--- config.mk ---
export PLATFORM = asap7
export DESIGN_NAME = alu_exec_stage
export DESIGN_NICKNAME = d
export VERILOG_FILES = /design/src/rtl/alu_exec_stage.sv
export SDC_FILE = /design/constraint.sdc
export NUM_CORES = 1
export LEC_CHECK = 0
export ABC_AREA = 0
export BUFFER_PORTS_ARGS = -buffer_cell BUFx2_ASAP7_75t_R
export CAP_MARGIN = 20
export CORE_ASPECT_RATIO = 1.25
export CORE_MARGIN = 0.75
export CORE_UTILIZATION = 46
export CORNER = WC
export DETAILED_ROUTE_END_ITERATION = 10
export GPL_TIMING_DRIVEN = 0
export PLACE_DENSITY_LB_ADDON = 0.12
export SLEW_MARGIN = 10
export SYNTH_ARGS = -nofsm -noshare
export SYNTH_HDL_FRONTEND = slang
export SYNTH_SLANG_ARGS = --single-unit
--- constraint.sdc ---
# times in ps, capacitances in fF
create_clock -name clk -period 335 [get_ports clk]
set_input_delay 33.5 -clock clk [delete_from_list [all_inputs] [get_ports clk]]
set_output_delay 33.5 -clock clk [all_outputs]
set_load 2 [all_outputs]
--- src/rtl/alu_exec_stage.sv ---
// Execute stage around a 16-bit 74181-style ALU: registers the operation, captures result, tag and Z/N/C flags.
// Latency: operation accepted at one edge, ALU settles for one cycle, result is valid after the following edge.
// Backpressure: DONE holds the result until out_ready; in_ready follows out_ready there, and flush blocks accepts.
module alu_exec_stage #(
  parameter int WIDTH = 16,
  parameter int TAG_W = 3
) (
  input  logic             clk,
  input  logic             rst,
  input  logic             flush,
  input  logic             in_valid,
  output logic             in_ready,
  input  logic [3:0]       in_s,
  input  logic             in_m,
  input  logic [WIDTH-1:0] in_a,
  input  logic [WIDTH-1:0] in_b,
  input  logic [TAG_W-1:0] in_tag,
  input  logic             in_setf,
  output logic [3:0]       alu_s,
  output logic             alu_m,
  output logic [WIDTH-1:0] alu_a,
  output logic [WIDTH-1:0] alu_b,
  input  logic [WIDTH-1:0] alu_y,
  input  logic             alu_co,
  output logic             out_valid,
  input  logic             out_ready,
  output logic [WIDTH-1:0] out_y,
  output logic [TAG_W-1:0] out_tag,
  output logic             flag_z,
  output logic             flag_n,
  output logic             flag_c,
  output logic             busy
);

  typedef enum logic [1:0] {
    ST_IDLE = 2'd0,
    ST_EXEC = 2'd1,
    ST_DONE = 2'd2
  } state_t;

  state_t state_q, state_d;

  logic [3:0]       alu_s_q;
  logic             alu_m_q;
  logic [WIDTH-1:0] alu_a_q;
  logic [WIDTH-1:0] alu_b_q;
  logic [TAG_W-1:0] tag_q;
  logic             setf_q;
  logic [WIDTH-1:0] out_y_q;
  logic [TAG_W-1:0] out_tag_q;
  logic             z_q, n_q, c_q;
  logic             accept;
  logic             capture;

  // Next-state and upstream ready; flush wins over every other action and blocks accepts.
  always_comb begin
    state_d  = state_q;
    in_ready = 1'b0;
    if (flush) begin
      state_d = ST_IDLE;
    end else begin
      case (state_q)
        ST_IDLE: begin
          in_ready = 1'b1;
          if (in_valid) state_d = ST_EXEC;
        end
        ST_EXEC: state_d = ST_DONE;
        ST_DONE: begin
          in_ready = out_ready;
          if (out_ready) state_d = in_valid ? ST_EXEC : ST_IDLE;
        end
        default: state_d = ST_IDLE;
      endcase
    end
  end

  assign accept  = in_valid & in_ready;
  // Result is taken at the end of EXEC unless that cycle is flushed.
  assign capture = (state_q == ST_EXEC) & ~flush;

  // State register.
  always_ff @(posedge clk) begin
    if (rst) state_q <= ST_IDLE;
    else     state_q <= state_d;
  end

  // Operation registers load only on accept so the ALU inputs stay stable between accepts.
  always_ff @(posedge clk) begin
    if (rst) begin
      alu_s_q <= 4'd0;
      alu_m_q <= 1'b1;
      alu_a_q <= '0;
      alu_b_q <= '0;
      tag_q   <= '0;
      setf_q  <= 1'b0;
    end else if (accept) begin
      alu_s_q <= in_s;
      alu_m_q <= in_m;
      alu_a_q <= in_a;
      alu_b_q <= in_b;
      tag_q   <= in_tag;
      setf_q  <= in_setf;
    end
  end

  // Result and tag capture; held through DONE stalls and flushes.
  always_ff @(posedge clk) begin
    if (rst) begin
      out_y_q   <= '0;
      out_tag_q <= '0;
    end else if (capture) begin
      out_y_q   <= alu_y;
      out_tag_q <= tag_q;
    end
  end

  // Flags update only from a captured operation that asked for it; carry is meaningless in logic mode.
  always_ff @(posedge clk) begin
    if (rst) begin
      z_q <= 1'b0;
      n_q <= 1'b0;
      c_q <= 1'b0;
    end else if (capture && setf_q) begin
      z_q <= (alu_y == '0);
      n_q <= alu_y[WIDTH-1];
      c_q <= alu_m_q ? 1'b0 : alu_co;
    end
  end

  assign alu_s     = alu_s_q;
  assign alu_m     = alu_m_q;
  assign alu_a     = alu_a_q;
  assign alu_b     = alu_b_q;
  assign out_valid = (state_q == ST_DONE);
  assign out_y     = out_y_q;
  assign out_tag   = out_tag_q;
  assign flag_z    = z_q;
  assign flag_n    = n_q;
  assign flag_c    = c_q;
  assign busy      = (state_q != ST_IDLE);

endmodule

==> summary.md, run 1 <==
| Metric | Value |
|---|---|
| Power Total | `0.4191 mW` |
| Worst hold path class | `input pin to register` |
| Arrival @ worst endpoint | `444 ps` |
| IO buf count | `124` |
| Via density | `5.535` |
| Fill count | `524` |
| Sequential share of the synthesized area | `44.31%` |
| Ant diodes | `0` |
| Final setup viols | `63` |
| Reg area | `18.95 sq um` |
| WHS Endpoint | `out_y[13]` |
| Drt wl/cell | `1.489 microns` |
| CTS tree | `built` |
| Routed Antenna Nets | `0` |
| M4 wire length | `91 microns` |
| DP Wirelength | `643 microns` |
| H-tree levels | `3` |
| Clk slew on worst S/H paths | `48 ps` |
| Drt drc | `0` |
| CP endpoint kind | `register` |
| Period utilisation layout | `109.7%` |
| Die area | `124.3 sq um` |
| Starting density of the core | `47.32%` |
| Clock skew | `8.235 ps` |
| Peak supply drop | `0.002191 V` |
| CTS max path bufs | `2` |
| Hold_ws | `7.740 ps` |
| CP Max Fanout | `10` |
| Syn Area/Cell | `0.1205 sq um` |
| Mapped Cells | `355` |
| Drt pass-1 iters | `4` |
| Max-Slew Margin vs Limit | `66.98%` |
| # clock sinks | `65` |
| RSZ-0062 raised after global routing | `true` |
| Io pins | `125` |
| Clk Latency, worst-skew pair | `96 ps` |
| P_leak | `911.6 nW` |
| Max incr delay on CP | `94 ps` |
| Count leader, synth | `BUFx2` |
| Yosys warning total | `1` |
| Die height | `12.28 microns` |
| Worst r2r dst | `alu_s[2]` |
| Period minus WS final | `367.5 ps` |
| CP Class | `register to register` |
| Syn_nets | `418` |
| Routed M2 length | `334 microns` |
| FF-to-FF setup slack | `-33 ps` |
| First-pass GRT wire length | `1445 microns` |
| FF+latch count, synth | `65` |
| Reg2Reg Depth | `7` |
| Critical Path, Cell by Cell | `NOR2x1 > OR4x1 > BUFx6f > BUFx12f > NAND2x1 > OA211x2 > BUFx3` |
| Share of cells above drive strength 1 | `67.56%` |
| Max Transition Viols Final | `0` |
| Async SR Flop Fraction | `0%` |
| Wire length on M3 | `460 microns` |
| Aggregate routed wire length | `947 microns` |
| Multi-input gate area in the final layout | `16.40 sq um` |
| Slew @ Worst Pin | `105.7 ps` |
| Max-cap violations | `0` |
| Yosys cell types | `19` |
| Ys flop type | `DFFHQNx1` |
| Largest net degree at the start of global routing | `11` |
| Final Net Count | `616` |
| Main area contributors after synthesis | `DFFHQNx1 (44%), OA211x2 (17%), NAND2x1 (12%), BUFx2 (12%), INVx1 (6.6%)` |
| GRT Total Usage | `9.227%` |
| Final Hold Vio Count | `0` |
| Cell family with most CP delay | `simple AND/OR/NAND/NOR gates` |
| Synthesized cell area | `42.78 sq um` |
| Vias in the first global route | `3378` |
| Pwr dens | `6570 nW/um^2` |
| TritonCTS buffer count | `9` |
| CP max-delay cell | `DFFHQNx1` |
| Commonest cells post-synth | `BUFx2 (69), DFFHQNx1 (65), INVx1 (65), NAND2x1 (61), OA211x2 (61)` |
| DR vias | `3520` |
| Status | `finished, violations left` |
| Worst hold start | `alu_y[13]` |
| Root buf cell | `BUFx2` |
| P&R area growth vs syn | `49.15%` |
| Violated checks | `negative setup slack` |
| Top cell type's share of synthesized area | `44.31%` |
| Reg2Reg Launch Point | `state_q[1]` |
| Die W | `10.13 microns` |
| Crit path buf inv count | `3` |
| Hold Path Depth | `3` |
| Peak Freq | `2721 MHz` |
| Type of origin of the critical path | `register` |
| Initial DRC Count | `42` |
| Placeable Area | `90.41 sq um` |
| Critical Path RT | `412 ps` |
| Grt ovf | `0` |
| Row cnt | `39` |
| Final worst setup slack | `-32.51 ps` |
| Yosys top cell by area | `DFFHQNx1` |
| GPL Wtd Cong | `0.5489` |
[metrics by stage]
stage | setup TNS [ps] | utilization (%) | cell area (sq um) | setup slack, ps | instances
after floorplan | -1677 | - | 44.94 | -38.53 | 355
after global placement | -2412 | 62.22 | 56.25 | -53.70 | 557
after detailed placement | -2538 | 62.22 | 56.25 | -53.81 | 557
after CTS | -1173 | 66.78 | 60.38 | -30.84 | 593
after global routing | -1777 | 70.57 | 63.80 | -40.94 | 636
final | -1136 | 70.57 | 63.80 | -32.51 | 636
[layout make-up]
cell class,count,area share (%)
plain buffers,51,8.135
clock buffers,16,2.582
inverters,65,4.502
multi-input cells,145,25.71
flip-flops and latches,65,29.71
well taps,78,3.565
repair buffers,216,25.80
[tightest hold or removal path, cell delays in order]
cell     delay (ps)
BUFx2            23
BUFx2            27
OA211x2          46
[routing by layer]
metal,GRT usage [%],share of wire (%)
M6,0,0
M2,18.17,35
M3,17.68,49
M4,4.841,9.6
M7,0,0
M5,4.915,6.3
[where the power goes]
group / internal, mW / leakage (nW) / switching, mW
clock network: 0.0632 / 26.9 / 0.0625
registers: 0.193 / 175 / 0.00868
logic: 0.0552 / 710 / 0.0359
[placed cells by master, fill, tap and decap left out, drive strengths merged, types with 2 or more instances in the layout]
cell type    n
BUF        283
DFFHQN      65
INV         65
OA211       61
NAND2       61
OR4          5
OR3          4
NOR2         3
OAI21        2
AND3         2
[cell families (layout without fill, tap and decap cells)]
family	after synthesis	count (layout)	synth area share [%]
buf+inv	145	348	21.20
flops	65	65	44.31
simple gates	78	78	16.19
compound gates	67	67	18.30
[what timing repair did]
item	4_1_cts	5_1_grt
endpoints found under the hold margin	25	40
setup endpoints to repair	63	66
hold buffers	28	48
gates resized for setup	26	15
gates cloned	4	1
pin swaps	26	19
setup buffers	10	2
[worst max path at each step]
stage / cells past startpoint / slack, ps / start / to
6_report: 7 / -33 / state_q[1] / alu_s[2]
5_1_grt: 7 / -41 / state_q[1] / alu_a[14]
4_1_cts: 7 / -31 / state_q[1] / alu_b[9]
3_5_place_dp: 7 / -54 / state_q[1] / alu_a[7]
3_3_place_gp: 7 / -54 / state_q[1] / alu_a[7]
2_1_floorplan: 7 / -39 / state_q[1] / setf_q
[sequential cells by signal (all words and copies together), names as in the netlist]
signal / count
alu_a: 16
alu_b: 16
out_y: 16
alu_s: 4
out_tag: 3
tag_q: 3
state_q: 2
alu_m: 1
flag_c: 1
flag_n: 1
flag_z: 1
setf_q: 1
No activity file was read; power rests on OpenSTA's default activity.
==> inputs of run 2 (changes only) <==
--- a/config.mk
+++ b/config.mk
@@ -9,12 +9,13 @@
 export BUFFER_PORTS_ARGS = -buffer_cell BUFx2_ASAP7_75t_R
 export CAP_MARGIN = 20
 export CORE_ASPECT_RATIO = 1.25
-export CORE_MARGIN = 0.75
+export CORE_MARGIN = 2.5
 export CORE_UTILIZATION = 46
 export CORNER = WC
 export DETAILED_ROUTE_END_ITERATION = 10
 export GPL_TIMING_DRIVEN = 0
 export PLACE_DENSITY_LB_ADDON = 0.12
+export SKIP_CTS_REPAIR_TIMING = 1
 export SLEW_MARGIN = 10
 export SYNTH_ARGS = -nofsm -noshare
 export SYNTH_HDL_FRONTEND = slang
==> summary.md, run 2 (same netlist as run 1, synthesis figures left out) <==
| Metric | Value |
|---|---|
| Status | `finished, violations left` |
| Violated checks | `negative setup slack` |
| Max-cap violations | `0 (unchanged)` |
| Int Pwr | `0.2957 mW (-5.0%)` |
| Root buf cell | `BUFx2` |
| Routed Antenna Nets | `0 (unchanged)` |
| Type of origin of the critical path | `register` |
| Clock skew | `8.448 ps (+0.2134 ps)` |
| Fin util | `69.25% (-1.3 points)` |
| CP Max Fanout | `10 (unchanged)` |
| Slew @ Worst Pin | `117.5 ps (+11.80 ps)` |
| Starting density of the core | `47.32% (unchanged)` |
| GRT Total Usage | `5.876% (-3.4 points)` |
| Critical Path RT | `410 ps (-2 ps)` |
| Commonest non-fill, non-tap cells in the layout | `BUFx2 (204), DFFHQNx1 (65), INVx1 (64)` |
| Commonest non-fill, non-tap cell in the layout | `BUFx2` |
| Initial DRC Count | `73 (+74%)` |
| Placeable Area | `90.41 sq um (unchanged)` |
| Period utilisation layout | `115.4% (+5.6 points)` |
| Drt drc | `0 (unchanged)` |
| Largest net degree at the start of global routing | `11 (unchanged)` |
| Reg2Reg Depth | `7 (unchanged)` |
| Final Hold Vio Count | `0 (unchanged)` |
| Max Transition Viols Final | `0 (unchanged)` |
| GPL Wtd Cong | `0.5544 (+1.0%)` |
| CTS max path bufs | `2 (unchanged)` |
| Max-Slew Margin vs Limit | `63.30% (-3.7 points)` |
| M4 wire length | `156 microns (+71%)` |
| Vias in the first global route | `3114 (-7.8%)` |
| Die height | `15.78 microns (+28%)` |
| CTS tree | `built` |
| Arrival @ worst endpoint | `461 ps (+17 ps)` |
| Total net switching power | `0.1057 mW (-1.2%)` |
| Worst hold path class | `input pin to register` |
| Drt wl/cell | `1.813 microns (+22%)` |
| Fill count | `509 (-2.9%)` |
| Routed M2 length | `367 microns (+9.9%)` |
| CP endpoint kind | `register` |
| CP Class | `register to register` |
| TritonCTS buffer count | `9 (unchanged)` |
| Row cnt | `39 (unchanged)` |
| Reg power frac | `50.1% (+2.0 points)` |
| # clock sinks | `65 (unchanged)` |
| H-tree levels | `3 (unchanged)` |
| Final setup viols | `61 (-3.2%)` |
| RSZ-0062 raised after global routing | `true` |
| Via density | `5.409 (-2.3%)` |
| Hold Path Depth | `3 (unchanged)` |
| DP Wirelength | `849.9 microns (+32%)` |
| Peak Freq | `2588 MHz (-4.9%)` |
| Max Used Layer | `M5` |
| Wire length on M3 | `491 microns (+6.7%)` |
| IO buf count | `124 (unchanged)` |
| First-pass GRT wire length | `1571 microns (+8.7%)` |
| Peak supply drop | `0.002223 V (+1.5%)` |
| Ant diodes | `0 (unchanged)` |
| Place WS | `-54.51 ps (-0.7045 ps)` |
| Clk slew on worst S/H paths | `50 ps (about the same)` |
| Comb pwr share | `22.4% (+0.5 points)` |
| P&R area growth vs syn | `46.35%` |
| P_leak | `916.1 nW (+0.49%)` |
| Drt pass-1 iters | `3 (-1)` |
| Grt ovf | `0 (unchanged)` |
| Share of cells above drive strength 1 | `65.86% (-1.7 points)` |
| Aggregate routed wire length | `1113 microns (+18%)` |
| Period minus WS final | `386.4 ps (+18.93 ps)` |
| Power share of the clock group | `27.5% (-2.5 points)` |
| Clk Latency, worst-skew pair | `94 ps (-2 ps)` |
| DR vias | `3321 (-5.7%)` |
| Final worst setup slack | `-51.44 ps (-18.93 ps)` |
| Pwr dens | `6426 nW/um^2 (-2.2%)` |
| Sw Share | `26.28% (+0.74 points)` |
| Die W | `13.63 microns (+35%)` |
| Final Net Count | `594 (-3.6%)` |
| Die area | `215.0 sq um (+73%)` |
| Io pins | `125 (unchanged)` |
-- run 2: critical path, stage by stage (launching register included) --
cell and delay (ps):
DFFHQNx1 104, NOR2x1 27, OR4x1 71, BUFx6f 44, BUFx12f 35, NAND2x1 16
OA211x2 41, BUFx3 25
-- run 2: worst paths after layout --
check,slack [ps],end,start
min,7,alu_s[2],in_s[2]
max reg2reg,-51,alu_b[0],state_q[1]
min reg2reg,94,flag_c,flag_c
max,-51,alu_b[0],state_q[1]
-- run 2: final cells by class --
cell class,count,area (sq um),area share [%]
buffer,58,6.080,9.711
clock buffer,15,1.356,2.166
clock inverter,1,0.07290,0.1164
inverter,65,2.872,4.588
multi-input combinational,145,16.39,26.18
sequential,65,18.95,30.27
tap,78,2.274,3.633
timing repair buffer,187,14.61,23.33
-- run 2: power groups by stage --
stage                     Sequential, mW  Combinational, mW  Clock, mW
final                              0.201             0.0901      0.111
after global routing               0.202             0.0954      0.118
after CTS                          0.201             0.0815      0.113
after detailed placement           0.208             0.0811          0
after global placement             0.208             0.0807          0
after floorplan                    0.208             0.0552          0
-- run 2: through the flow --
stage | total power, mW | hold WS [ps] | cells | area [sq um] | TNS, ps
2_1_floorplan | 0.2627 | 24.82 | 355 | 44.94 | -1677
3_3_place_gp | 0.2888 | 66.12 | 557 | 56.25 | -2426
3_5_place_dp | 0.2894 | 67.00 | 557 | 56.25 | -2539
4_1_cts | 0.3957 | -44.81 | 573 | 57.68 | -3144
5_1_grt | 0.4150 | 0.08128 | 614 | 62.61 | -2879
6_report | 0.4023 | 6.842 | 614 | 62.61 | -2341
-- run 2: routing by layer --
| layer | global-route usage [%] | vias to the layer above |
|---|---|---|
| M2 | 10.93 | 1643 |
| M1 | - | 1423 |
| M4 | 4.505 | 75 |
| M6 | 0 | 0 |
| M5 | 4.139 | 0 |
| M7 | 0 | - |
| M3 | 9.877 | 180 |
